$ cat src/rtl/bram_seq_reader_pkg.sv
// Shared types and constants for the sequential BRAM reader.
package bram_seq_reader_pkg;

    typedef enum logic [1:0] {
        ST_IDLE  = 2'd0,
        ST_READ  = 2'd1,
        ST_DRAIN = 2'd2
    } state_e;

    localparam int unsigned SKID_DEPTH = 2;
    localparam int unsigned CNT_W      = $clog2(SKID_DEPTH + 1);

endpackage

$ cat src/rtl/bram_seq_reader_skid_fifo2.sv
// Two-entry synchronous FIFO with a registered head; used as the skid buffer
// between the BRAM read port and the output stream.
module skid_fifo2
    import bram_seq_reader_pkg::*;
#(
    parameter int unsigned WIDTH = 9
) (
    input  logic             clk_i,
    input  logic             rst_i,
    input  logic             push_i,
    input  logic [WIDTH-1:0] push_data_i,
    input  logic             pop_i,
    output logic [CNT_W-1:0] count_o,
    output logic             head_valid_o,
    output logic [WIDTH-1:0] head_data_o
);

    logic [WIDTH-1:0] head_q, head_d;
    logic [WIDTH-1:0] tail_q, tail_d;
    logic [CNT_W-1:0] count_q, count_d;
    logic             valid_q, valid_d;
    logic             pop_eff;

    assign pop_eff = pop_i & valid_q;

    always_comb begin
        head_d  = head_q;
        tail_d  = tail_q;
        count_d = count_q;
        unique case ({push_i, pop_eff})
            2'b10: begin
                if (count_q == CNT_W'(0)) head_d = push_data_i;
                else                      tail_d = push_data_i;
                count_d = count_q + CNT_W'(1);
            end
            2'b01: begin
                head_d  = tail_q;
                count_d = count_q - CNT_W'(1);
            end
            2'b11: begin
                // Simultaneous push/pop keeps the count; the new word lands
                // wherever the popped head leaves the first free slot.
                if (count_q == CNT_W'(1)) begin
                    head_d = push_data_i;
                end else begin
                    head_d = tail_q;
                    tail_d = push_data_i;
                end
            end
            default: ;
        endcase
        valid_d = (count_d != CNT_W'(0));
    end

    always_ff @(posedge clk_i) begin
        if (rst_i) begin
            head_q  <= '0;
            tail_q  <= '0;
            count_q <= '0;
            valid_q <= 1'b0;
        end else begin
            head_q  <= head_d;
            tail_q  <= tail_d;
            count_q <= count_d;
            valid_q <= valid_d;
        end
    end

    assign count_o      = count_q;
    assign head_valid_o = valid_q;
    assign head_data_o  = head_q;

endmodule

$ cat src/rtl/bram_seq_reader.sv
// Walks consecutive BRAM addresses for a job and streams the words out through
// a two-entry skid buffer that covers the one-cycle read latency.
module bram_seq_reader
    import bram_seq_reader_pkg::*;
#(
    parameter int unsigned ADDR_WIDTH = 4,
    parameter int unsigned DATA_WIDTH = 8
) (
    input  logic                  clk,
    input  logic                  rst,
    input  logic                  start,
    input  logic [ADDR_WIDTH-1:0] start_addr,
    input  logic [ADDR_WIDTH:0]   num_words,
    output logic                  busy,
    output logic                  done,
    output logic [ADDR_WIDTH-1:0] bram_addr,
    output logic                  bram_write_en,
    input  logic [DATA_WIDTH-1:0] bram_data_out,
    output logic [DATA_WIDTH-1:0] out_data,
    output logic                  out_valid,
    input  logic                  out_ready,
    output logic                  out_last
);

    state_e                state_q, state_d;
    logic [ADDR_WIDTH-1:0] counter_q, counter_d;
    logic [ADDR_WIDTH:0]   remaining_q, remaining_d;
    logic                  inflight_q, inflight_d;
    logic                  inflight_last_q, inflight_last_d;
    logic                  done_q, done_d;

    logic [CNT_W-1:0]      fifo_count;
    logic                  fifo_valid;
    logic [DATA_WIDTH:0]   fifo_head;
    logic                  pop;
    logic                  issue;
    logic                  last_issue;
    logic [2:0]            occ;

    assign pop = fifo_valid & out_ready;

    // Occupancy one cycle ahead: buffered + in flight, less what leaves now.
    assign occ        = 3'(fifo_count) + 3'(inflight_q) - 3'(pop);
    assign issue      = (state_q == ST_READ) && (remaining_q != '0) && (occ < 3'(SKID_DEPTH));
    assign last_issue = (remaining_q == (ADDR_WIDTH + 1)'(1));

    always_comb begin
        state_d         = state_q;
        counter_d       = counter_q;
        remaining_d     = remaining_q;
        inflight_d      = issue;
        inflight_last_d = issue & last_issue;
        done_d          = 1'b0;
        unique case (state_q)
            ST_IDLE: begin
                if (start) begin
                    if (num_words != '0) begin
                        state_d     = ST_READ;
                        counter_d   = start_addr;
                        remaining_d = num_words;
                    end else begin
                        done_d = 1'b1;
                    end
                end
            end
            ST_READ: begin
                if (issue) begin
                    counter_d   = counter_q + 1'b1;
                    remaining_d = remaining_q - 1'b1;
                    if (last_issue) state_d = ST_DRAIN;
                end
            end
            ST_DRAIN: begin
                if (occ == 3'd0) begin
                    state_d = ST_IDLE;
                    done_d  = 1'b1;
                end
            end
            default: state_d = ST_IDLE;
        endcase
    end

    always_ff @(posedge clk) begin
        if (rst) begin
            state_q         <= ST_IDLE;
            counter_q       <= '0;
            remaining_q     <= '0;
            inflight_q      <= 1'b0;
            inflight_last_q <= 1'b0;
            done_q          <= 1'b0;
        end else begin
            state_q         <= state_d;
            counter_q       <= counter_d;
            remaining_q     <= remaining_d;
            inflight_q      <= inflight_d;
            inflight_last_q <= inflight_last_d;
            done_q          <= done_d;
        end
    end

    skid_fifo2 #(
        .WIDTH (DATA_WIDTH + 1)
    ) u_skid (
        .clk_i        (clk),
        .rst_i        (rst),
        .push_i       (inflight_q),
        .push_data_i  ({inflight_last_q, bram_data_out}),
        .pop_i        (pop),
        .count_o      (fifo_count),
        .head_valid_o (fifo_valid),
        .head_data_o  (fifo_head)
    );

    assign busy          = (state_q != ST_IDLE);
    assign done          = done_q;
    assign bram_addr     = counter_q;
    assign bram_write_en = 1'b0;
    assign out_valid     = fifo_valid;
    assign out_data      = fifo_head[DATA_WIDTH-1:0];
    assign out_last      = fifo_head[DATA_WIDTH];

endmodule

$ cat config.mk
export PLATFORM = ihp-sg13g2
export DESIGN_NAME = bram_seq_reader
export DESIGN_NICKNAME = d
export VERILOG_FILES = /design/src/rtl/bram_seq_reader_pkg.sv /design/src/rtl/bram_seq_reader_skid_fifo2.sv /design/src/rtl/bram_seq_reader.sv
export SDC_FILE = /design/constraint.sdc
export NUM_CORES = 1
export LEC_CHECK = 0
export BUFFER_PORTS_ARGS = -buffer_cell sg13g2_buf_2
export CAP_MARGIN = 25
export CORE_ASPECT_RATIO = 1.75
export CORE_MARGIN = 24
export CORE_UTILIZATION = 45
export DETAILED_ROUTE_END_ITERATION = 16
export GPL_TIMING_DRIVEN = 0
export PLACE_DENSITY = 0.68
export RECOVER_POWER = 50
export SLEW_MARGIN = 15
export SYNTH_ARGS = -nofsm -noshare
export SYNTH_HDL_FRONTEND = slang
export SYNTH_SLANG_ARGS = --single-unit
$ cat constraint.sdc
create_clock -name clk -period 2.05 [get_ports clk]
set_input_delay 0.3075 -clock clk [delete_from_list [all_inputs] [get_ports clk]]
set_output_delay 0.3075 -clock clk [all_outputs]
set_load 0.005 [all_outputs]
==> flow_metrics.tcl, run 1 <==
set metrics [dict create \
    viasPerCell 5.516 \
    max_cap_violations 0 \
    seqPwrFrac_pct 62.8 \
    synthTopCellsByArea "dfrbpq_1 (51%), a21oi_1 (9.7%), nand2_1 (6.9%), a22oi_1 (4.5%), nor2_1 (3.0%)" \
    cts_max_level 3 \
    vias 1688 \
    reg2reg_to "bram_addr[3]$_SDFFE_PP0P_" \
    fillCellCount 434 \
    ios 38 \
    area_growth_pct 22.83 \
    ys_ff_latch 35 \
    diodes 0 \
    worstSetupEndpointType "flip-flop" \
    holdPathEnd "u_skid.tail_q[6]$_SDFFE_PP0P_" \
    max_slew.worst_pin.slew_ps 355.0 \
    finalHoldViolations 0 \
    hold_start "bram_data_out[6]" \
    drc 0 \
    clock-sinks 35 \
    cts_setup_buffers 0 \
    synth.most_common_cell "a21oi_1" \
    die_y_um 162.3 \
    swShare_pct 22.03 \
    period_minus_slack_ps 1422 \
    worstPathRequired_ps 2140 \
    synth_cell_types 32 \
    cts_resized 0 \
    overflow 0 \
    cts.hold.buffers_added 0 \
    synth-main-ff-cell "dfrbpq_1" \
    die-width_um 113.3 \
    p_leak_nw 199.3 \
    r2r_start "state_q[0]$_SDFFE_PP0P_" \
    ys_top_cells_by_count "a21oi_1 (36), dfrbpq_1 (35), nand2_1 (32), a22oi_1 (14), nor2_1 (14)" \
    setup_tns_ps 0 \
    path_cells "buf_2 > buf_1 > nand2b_1 > a21oi_1 > a21oi_2 > buf_8 > buf_1 > or3_1 > a21oi_1" \
    rows 29 \
    clk_path_buf_depth 2 \
    yosys.area.top_type "dfrbpq_1" \
    die-area_sq_um 18400 \
    drt_iter0_drc 118 \
    dp_hpwl_mm 5.691 \
    synth.yosys.seq_area_share_pct 51.01 \
    syn_area_per_cell_sq_um 15.86 \
    grt_max_degree 9 \
    first_global_vias 1731 \
    status "complete, no violations" \
    ant_nets 0 \
    grt_pass1_wl_mm 10.83 \
    peakVddDrop_mv 3.609 \
    routed_wl_mm 6.970 \
    start_util_pct 46.98 \
    port_buffers 35 \
    critPathKind "reg2reg" \
    power-per-cell-area_nw_per_um2 401.2 \
    stdcell_area_sq_um 4130 \
    synth_top_area_share_pct 51.01 \
    nWellTaps 0 \
    switchingPower_mw 0.3650 \
    power.share.combinational_pct 17.4 \
    hold_path_depth 3 \
    worst-path-buf-inv 4 \
    cp-start-kind "flip-flop" \
    clk_latency_ps 220 \
    syn_inst 212 \
    cpMaxStageDelayCell "dfrbpq_1" \
    core_area_sq_um 7156 \
    gp_routability_congestion 0.4854 \
    fmax_ghz 0.7031 \
    drv_fanout 0 \
    p_int_mw 1.291 \
    wl_per_cell_um 22.78 \
    slew_headroom_pct 85.84 \
    r2r_slack_ps 630 \
    cpPeakStageDelay_ps 190 \
    drive_gt1_share_pct 10.78 \
    clk_pin_slew_ps 40 \
    crit_arrival_ps 1520 \
    critPathTopFamily "buffers and inverters" \
    root_buffer "buf_4" \
    finalClockSkew_ps 7.177 \
    clkPwrFrac_pct 19.9 \
    placed_area_sq_um 4006 \
    timing.hold.ws_ps 261.4 \
    numCtsBuffers 9 \
    r2r_cells 9 \
    rsz0062_at_grt "no" \
    nets 324 \
    period_share_pct 69.38 \
    slew_viol_final 0 \
    synth_area_sq_um 3362 \
    track_usage_pct 5.546 \
    worstHoldPathType "in2reg" \
    cts_tree "done" \
    finalSetupViolCount 0 \
    dr.pass1.iters 4 \
    antenna_found_initial 0 \
    crit_path_max_fanout 8 \
    yosys_warnings 1 \
]
## metal layers
metal,GRT usage [%],routed length [um],vias to the layer above
Metal5,0,0,-
Metal4,0.1798,285,0
Metal3,7.629,2672,30
Metal2,15.25,4012,740
Metal1,-,-,918
## power by group through the flow
stage                     logic, mW  registers (mW)  clock network, mW
after global placement        0.280            1.05                  0
after global routing          0.327            1.05              0.360
after floorplan               0.197            1.04                  0
final                         0.288            1.04              0.329
after detailed placement      0.295            1.05                  0
after CTS                     0.297            1.04              0.335
## state kept, by name (all words and copies together) (netlist names)
signal               flops
done                     1
bram_addr                4
remaining_q              5
u_skid.tail_q            9
u_skid.head_data_o       9
u_skid.head_valid_o      1
inflight_last_q          1
state_q                  2
inflight_q               1
u_skid.count_o           2
## logic make-up after synthesis
family / after synthesis / share of synthesized area (%)
other: 2 / 0.4318
buffers and inverters: 18 / 4.264
multiplexers: 3 / 1.673
flip-flops: 35 / 51.01
AO/OA/AOI/OAI: 68 / 20.01
XOR/XNOR: 4 / 1.727
AND/OR/NAND/NOR: 82 / 20.89
## worst max-delay path by stage
stage	from	end	cells after the start
finish	state_q[0]$_SDFFE_PP0P_	bram_addr[3]$_SDFFE_PP0P_	9
global route	state_q[0]$_SDFFE_PP0P_	bram_addr[3]$_SDFFE_PP0P_	9
CTS	state_q[0]$_SDFFE_PP0P_	bram_addr[3]$_SDFFE_PP0P_	9
detailed placement	num_words[3]	bram_addr[2]$_SDFFE_PP0P_	8
global placement	num_words[3]	bram_addr[2]$_SDFFE_PP0P_	7
floorplan	num_words[3]	bram_addr[0]$_SDFFE_PP0P_	6
## worst reg2reg max path, stage delays in order, from the launching register on
cell and delay, ps:
dfrbpq_1 190, buf_2 90, buf_1 140, nand2b_1 170
a21oi_1 140, a21oi_2 70, buf_8 100, buf_1 150
or3_1 180, a21oi_1 70
## cells in the final DEF (no fill, tap or decap), types with 3 or more instances in the layout
master	Yosys	routed
a21oi_1	36	36
a22oi_1	14	14
nor2b_1	5	5
o21ai_1	11	11
nor3_1	9	9
xnor2_1	4	4
nor2_1	14	14
and2_1	4	4
buf_2	1	19
inv_1	7	12
dfrbpq_1	35	35
or3_1	3	3
buf_1	8	36
tiehi	1	35
buf_4	1	10
nand2_1	32	33
nand3_1	3	3
a21o_1	4	4
## metrics by stage
| stage | instances | util, % | setup slack (ps) | power, mW |
|---|---|---|---|---|
| final | 306 | 57.71 | 627.7 | 1.657 |
| after global routing | 306 | 57.71 | 478.5 | 1.733 |
| after CTS | 306 | 58.19 | 628.1 | 1.673 |
| after detailed placement | 292 | 55.98 | 473.3 | 1.347 |
| after global placement | 281 | 54.87 | 675.2 | 1.331 |
| after floorplan | 246 | - | 899.2 | 1.241 |
## area by class of cell
class / instances / area, sq um / area share, %
timing repair buffer: 46 / 366.5 / 8.875
clock inverter: 5 / 27.22 / 0.6591
inverter: 7 / 38.10 / 0.9227
tie: 36 / 261.3 / 6.327
buffer: 11 / 105.2 / 2.548
clock buffer: 9 / 130.6 / 3.163
sequential: 35 / 1715 / 41.52
multi-input combinational: 157 / 1486 / 35.98
No activity file was read; power rests on OpenSTA's default activity.
==> run 2: changes to the inputs <==
==> constraint.sdc (replaced) <==
create_clock -name clk -period 1.4 [get_ports clk]
set_input_delay 0.21 -clock clk [delete_from_list [all_inputs] [get_ports clk]]
set_output_delay 0.21 -clock clk [all_outputs]
set_load 0.005 [all_outputs]
==> run 2 against run 1 <==
Net effect:
- total power rose by 47%
- via count did not move
- sequential cell count did not move
- cell count rose by 0.65%
- critical path depth fell by 2
- die area did not move
- count of clock-buffer cells in the layout did not move
- critical endpoint unchanged
- largest cell class unchanged
==> flow_metrics.tcl, run 2 (synthesis results as in run 1) <==
set metrics [dict create \
    start_util_pct 46.98 \
    timing.hold.ws_ps 164.5 \
    period_minus_slack_ps 1298 \
    fillCellCount 434 \
    clkPwrFrac_pct 19.8 \
    clock-sinks 35 \
    setup_tns_ps 0 \
    nets 326 \
    numCtsBuffers 9 \
    rsz0062_at_grt "no" \
    worstHoldPathType "in2reg" \
    finalHoldViolations 0 \
    hold_path_depth 3 \
    rows 29 \
    drive_gt1_share_pct 11.69 \
    cpMaxStageDelayCell "dfrbpq_1" \
    area_growth_pct 23.48 \
    antenna_found_initial 0 \
    slew_viol_final 0 \
    first_global_vias 1733 \
    period_share_pct 92.71 \
    clk_latency_ps 220 \
    nWellTaps 0 \
    grt_max_degree 9 \
    r2r_slack_ps 100 \
    clk_path_buf_depth 2 \
    worstPathRequired_ps 1490 \
    holdPathEnd "u_skid.tail_q[6]$_SDFFE_PP0P_" \
    worstSetupEndpointType "flip-flop" \
    viasPerCell 5.481 \
    crit_path_max_fanout 8 \
    overflow 0 \
    slew_headroom_pct 86.22 \
    ios 38 \
    diodes 0 \
    cts.hold.buffers_added 0 \
    r2r_start "u_skid.count_o[0]$_SDFF_PP0_" \
    reg2reg_to "bram_addr[3]$_SDFFE_PP0P_" \
    p_leak_nw 198.2 \
    dp_hpwl_mm 5.691 \
    root_buffer "buf_4" \
    status "complete, no violations" \
    finalClockSkew_ps 6.855 \
    die_y_um 162.3 \
    die-width_um 113.3 \
    max_slew.worst_pin.slew_ps 345.6 \
    core_area_sq_um 7156 \
    cts_max_level 3 \
    grt_pass1_wl_mm 10.83 \
    swShare_pct 22.02 \
    track_usage_pct 5.541 \
    critPathKind "reg2reg" \
    seqPwrFrac_pct 62.7 \
    path_cells "or2_1 > a221oi_1 > a21oi_2 > buf_8 > buf_2 > or3_1 > a21oi_1" \
    drv_fanout 0 \
    cp-start-kind "flip-flop" \
    r2r_cells 7 \
    fmax_ghz 0.7704 \
    placed_area_sq_um 4006 \
    p_int_mw 1.895 \
    clk_pin_slew_ps 40 \
    cts_tree "done" \
    stdcell_area_sq_um 4151 \
    max_cap_violations 0 \
    post-place-ws_ps -79.18 \
    total_power_mw 2.430 \
    port_buffers 35 \
    peakVddDrop_mv 5.301 \
    switchingPower_mw 0.5351 \
    setup_ws_ps 102.1 \
    routed_wl_mm 6.968 \
    drc 0 \
    power.share.combinational_pct 17.5 \
    vias 1688 \
    gp_routability_congestion 0.4854 \
    crit_arrival_ps 1390 \
    power-per-cell-area_nw_per_um2 585.4 \
    final_cell_mix "buf_1 (36), a21oi_1 (36), dfrbpq_1 (35), tiehi (35), nand2_1 (32)" \
    hold_start "bram_data_out[6]" \
    die-area_sq_um 18400 \
    wl_per_cell_um 22.62 \
    ant_nets 0 \
    cpPeakStageDelay_ps 230 \
    drt_iter0_drc 131 \
    finalSetupViolCount 0 \
    dr.pass1.iters 4 \
]
run 2: cell types whose count changed in the layout (fill, tap and decap cells not counted), sizes merged:
cell	before	now
buf	66	68
run 2: power groups by stage:
stage	logic [mW]	clock network, mW	registers (mW)
floorplan	0.289	0	1.53
global placement	0.410	0	1.54
detailed placement	0.432	0	1.54
CTS	0.436	0.491	1.52
global route	0.484	0.527	1.53
finish	0.426	0.480	1.52
run 2: metal layers:
layer   vias up  wire length (um)  global-route usage, %
Metal5        -                 0                      0
Metal4        0               198                 0.1798
Metal3       37              2683                  7.649
Metal2      730              4086                  15.20
Metal1      921                 -                      -
run 2: how the worst max path moves through the flow:
| stage | startpoint | endpoint | depth (start not counted) |
|---|---|---|---|
| 2_1_floorplan | u_skid.count_o[0]$_SDFF_PP0_ | bram_addr[0]$_SDFFE_PP0P_ | 6 |
| 6_report | u_skid.count_o[0]$_SDFF_PP0_ | bram_addr[3]$_SDFFE_PP0P_ | 7 |
| 4_1_cts | u_skid.count_o[0]$_SDFF_PP0_ | bram_addr[3]$_SDFFE_PP0P_ | 7 |
| 3_3_place_gp | num_words[3] | bram_addr[2]$_SDFFE_PP0P_ | 7 |
| 5_1_grt | u_skid.count_o[0]$_SDFF_PP0_ | bram_addr[3]$_SDFFE_PP0P_ | 7 |
| 3_5_place_dp | num_words[3] | bram_addr[2]$_SDFFE_PP0P_ | 8 |
run 2: layout make-up:
class | count | area, sq um | area share, %
clock inverter | 5 | 27.22 | 0.6556
multi-input combinational | 157 | 1490 | 35.88
buffer | 11 | 103.4 | 2.491
clock buffer | 9 | 130.6 | 3.147
timing repair buffer | 48 | 386.5 | 9.309
tie | 36 | 261.3 | 6.294
inverter | 7 | 38.10 | 0.9178
sequential | 35 | 1715 | 41.30
run 2: through the flow:
stage / std cells / util [%]
finish: 308 / 58.01
global route: 308 / 58.01
CTS: 307 / 58.29
detailed placement: 292 / 55.98
global placement: 281 / 54.87
floorplan: 246 / -
run 2: worst max-delay path: cells and delay by family, from the launching register on:
| family | cells | cell delay, ps |
|---|---|---|
| flip-flops | 1 | 230 |
| buffers and inverters | 2 | 220 |
| AND/OR/NAND/NOR | 2 | 320 |
| AO/OA/AOI/OAI | 3 | 410 |
run 2: what timing repair did:
| item | in CTS | in global routing |
|---|---|---|
| gates resized for setup | 0 | 3 |
| cloned | 0 | 0 |
| setup buffers | 1 | 1 |
| pin swaps | 0 | 1 |
| endpoints found under the setup margin | 2 | 8 |
==> run 3: changes to the inputs <==
--- a/config.mk
+++ b/config.mk
@@ -13,7 +13,6 @@
 export DETAILED_ROUTE_END_ITERATION = 16
 export GPL_TIMING_DRIVEN = 0
 export PLACE_DENSITY = 0.68
-export RECOVER_POWER = 50
 export SLEW_MARGIN = 15
 export SYNTH_ARGS = -nofsm -noshare
 export SYNTH_HDL_FRONTEND = slang
==> run 3 against run 2 <==
Net effect:
- cell count is the same
- fmax is 0.75% higher
- routed wire length rose by 0.40%
- utilization up 0.51 points
- clock skew is essentially flat
- register-to-register slack about the same
- setup slack better by 9.6 ps
- sequential cell count unchanged
- largest power group unchanged
==> flow_metrics.tcl, run 3 (synthesis results as in run 1) <==
set metrics [dict create \
    clk_latency_ps 220 \
    crit_path_max_fanout 8 \
    dp_cells 292 \
    grt_pass1_wl_mm 10.83 \
    diodes 0 \
    final_common_cell "buf_2" \
    peakVddDrop_mv 5.287 \
    p_leak_nw 198.1 \
    die-area_sq_um 18400 \
    ant_nets 0 \
    drc 0 \
    r2r_start "u_skid.count_o[0]$_SDFF_PP0_" \
    final_cell_mix "buf_2 (38), a21oi_1 (36), dfrbpq_1 (35), tiehi (35), nand2_1 (32)" \
    worstSetupEndpointType "flip-flop" \
    fmax_ghz 0.7762 \
    wl_per_cell_um 22.71 \
    slew_viol_final 0 \
    routed-wl-metal3_mm 2.715 \
    routed-wl-metal4_um 231 \
    max_slew.worst_pin.slew_ps 339.9 \
    worstHoldPathType "in2reg" \
    start_util_pct 46.98 \
    first_global_vias 1733 \
    die-width_um 113.3 \
    critPathKind "reg2reg" \
    finalSetupViolCount 0 \
    fillCellCount 422 \
    crit_start "u_skid.count_o[0]$_SDFF_PP0_" \
    nets 326 \
    period_minus_slack_ps 1288 \
    area_growth_pct 24.55 \
    max_cap_violations 0 \
    overflow 0 \
    final_core_util_pct 58.52 \
    viasPerCell 5.519 \
    dp_hpwl_mm 5.691 \
    cts.hold.buffers_added 0 \
    slew_headroom_pct 86.44 \
    hold_start "bram_data_out[6]" \
    track_usage_pct 5.541 \
    clk_path_buf_depth 2 \
    rows 29 \
    worstPathRequired_ps 1490 \
    final_cells 308 \
    cp-start-kind "flip-flop" \
    vias 1700 \
    nWellTaps 0 \
    cts_max_level 3 \
    clk_pin_slew_ps 40 \
    drv_fanout 0 \
    drive_gt1_share_pct 17.53 \
    timing.hold.ws_ps 164.6 \
    clock-sinks 35 \
    port_buffers 35 \
    core_area_sq_um 7156 \
    finalHoldViolations 0 \
    die_y_um 162.3 \
    antenna_found_initial 0 \
    status "complete, no violations" \
    cts_tree "done" \
    finalClockSkew_ps 6.932 \
    total_power_mw 2.438 \
    dr.pass1.iters 4 \
    grt_max_degree 9 \
    wirelength_metal2_mm 4.049 \
    root_buffer "buf_4" \
    numCtsBuffers 9 \
    ios 38 \
    power-per-cell-area_nw_per_um2 582.2 \
    gp_routability_congestion 0.4854 \
    routed_wl_mm 6.996 \
    rsz0062_at_grt "no" \
    drt_iter0_drc 138 \
    period_share_pct 92.02 \
    crit_arrival_ps 1380 \
]
==> run 3: path summary, 6_finish.rpt <==
kind	endpoint	slack (ps)	cells past startpoint
max	bram_addr[3]$_SDFFE_PP0P_	110	7
min	u_skid.tail_q[6]$_SDFFE_PP0P_	160	3
max reg2reg	bram_addr[3]$_SDFFE_PP0P_	110	7
min reg2reg	u_skid.head_data_o[8]$_SDFFE_PP0P_	300	2
==> run 3: stage by stage <==
| step | area (sq um) | worst slack, ps | setup TNS (ps) |
|---|---|---|---|
| 3_3_place_gp | 3926 | 122.7 | 0 |
| 5_1_grt | 4188 | 7.226 | 0 |
| 3_5_place_dp | 4006 | -79.18 | -468.3 |
| 2_1_floorplan | 3609 | 281.9 | 0 |
| 6_report | 4188 | 111.7 | 0 |
| 4_1_cts | 4171 | 24.18 | 0 |
==> run 3: cell type report <==
| class | count | area, sq um | share of cell area [%] |
|---|---|---|---|
| Clock buffer | 9 | 130.6 | 3.120 |
| Timing Repair Buffer | 48 | 415.5 | 9.922 |
| Inverter | 7 | 38.10 | 0.9099 |
| Sequential cell | 35 | 1715 | 40.94 |
| Multi-Input combinational cell | 157 | 1495 | 35.70 |
| Clock inverter | 5 | 27.22 | 0.6499 |
| Buffer | 11 | 105.2 | 2.513 |
| Tie cell | 36 | 261.3 | 6.239 |
==> run 3: report_power, final <==
group | switching (mW) | internal, mW
registers | 0.0534 | 1.47
logic | 0.248 | 0.187
clock network | 0.233 | 0.246
total | 0.534 | 1.90
==> run 3: repair_timing <==
action | CTS | global route
pin swaps | 0 | 1
gates resized for setup | 0 | 3
setup endpoints to repair | 2 | 8
hold endpoints to repair | 0 | 0
setup buffers | 1 | 1
==> run 3: routing by layer <==
metal / vias up / GRT usage [%]
Metal1: 922 / -
Metal2: 737 / 15.20
Metal3: 39 / 7.649
Metal4: 2 / 0.1798
Metal5: - / 0
==> run 3: worst max-delay path, cell delays in order, from the launching register on <==
cell      delay, ps
dfrbpq_1        230
or2_1           160
a221oi_1        210
a21oi_2         120
buf_8           100
buf_2           120
or3_1           160
a21oi_1          70
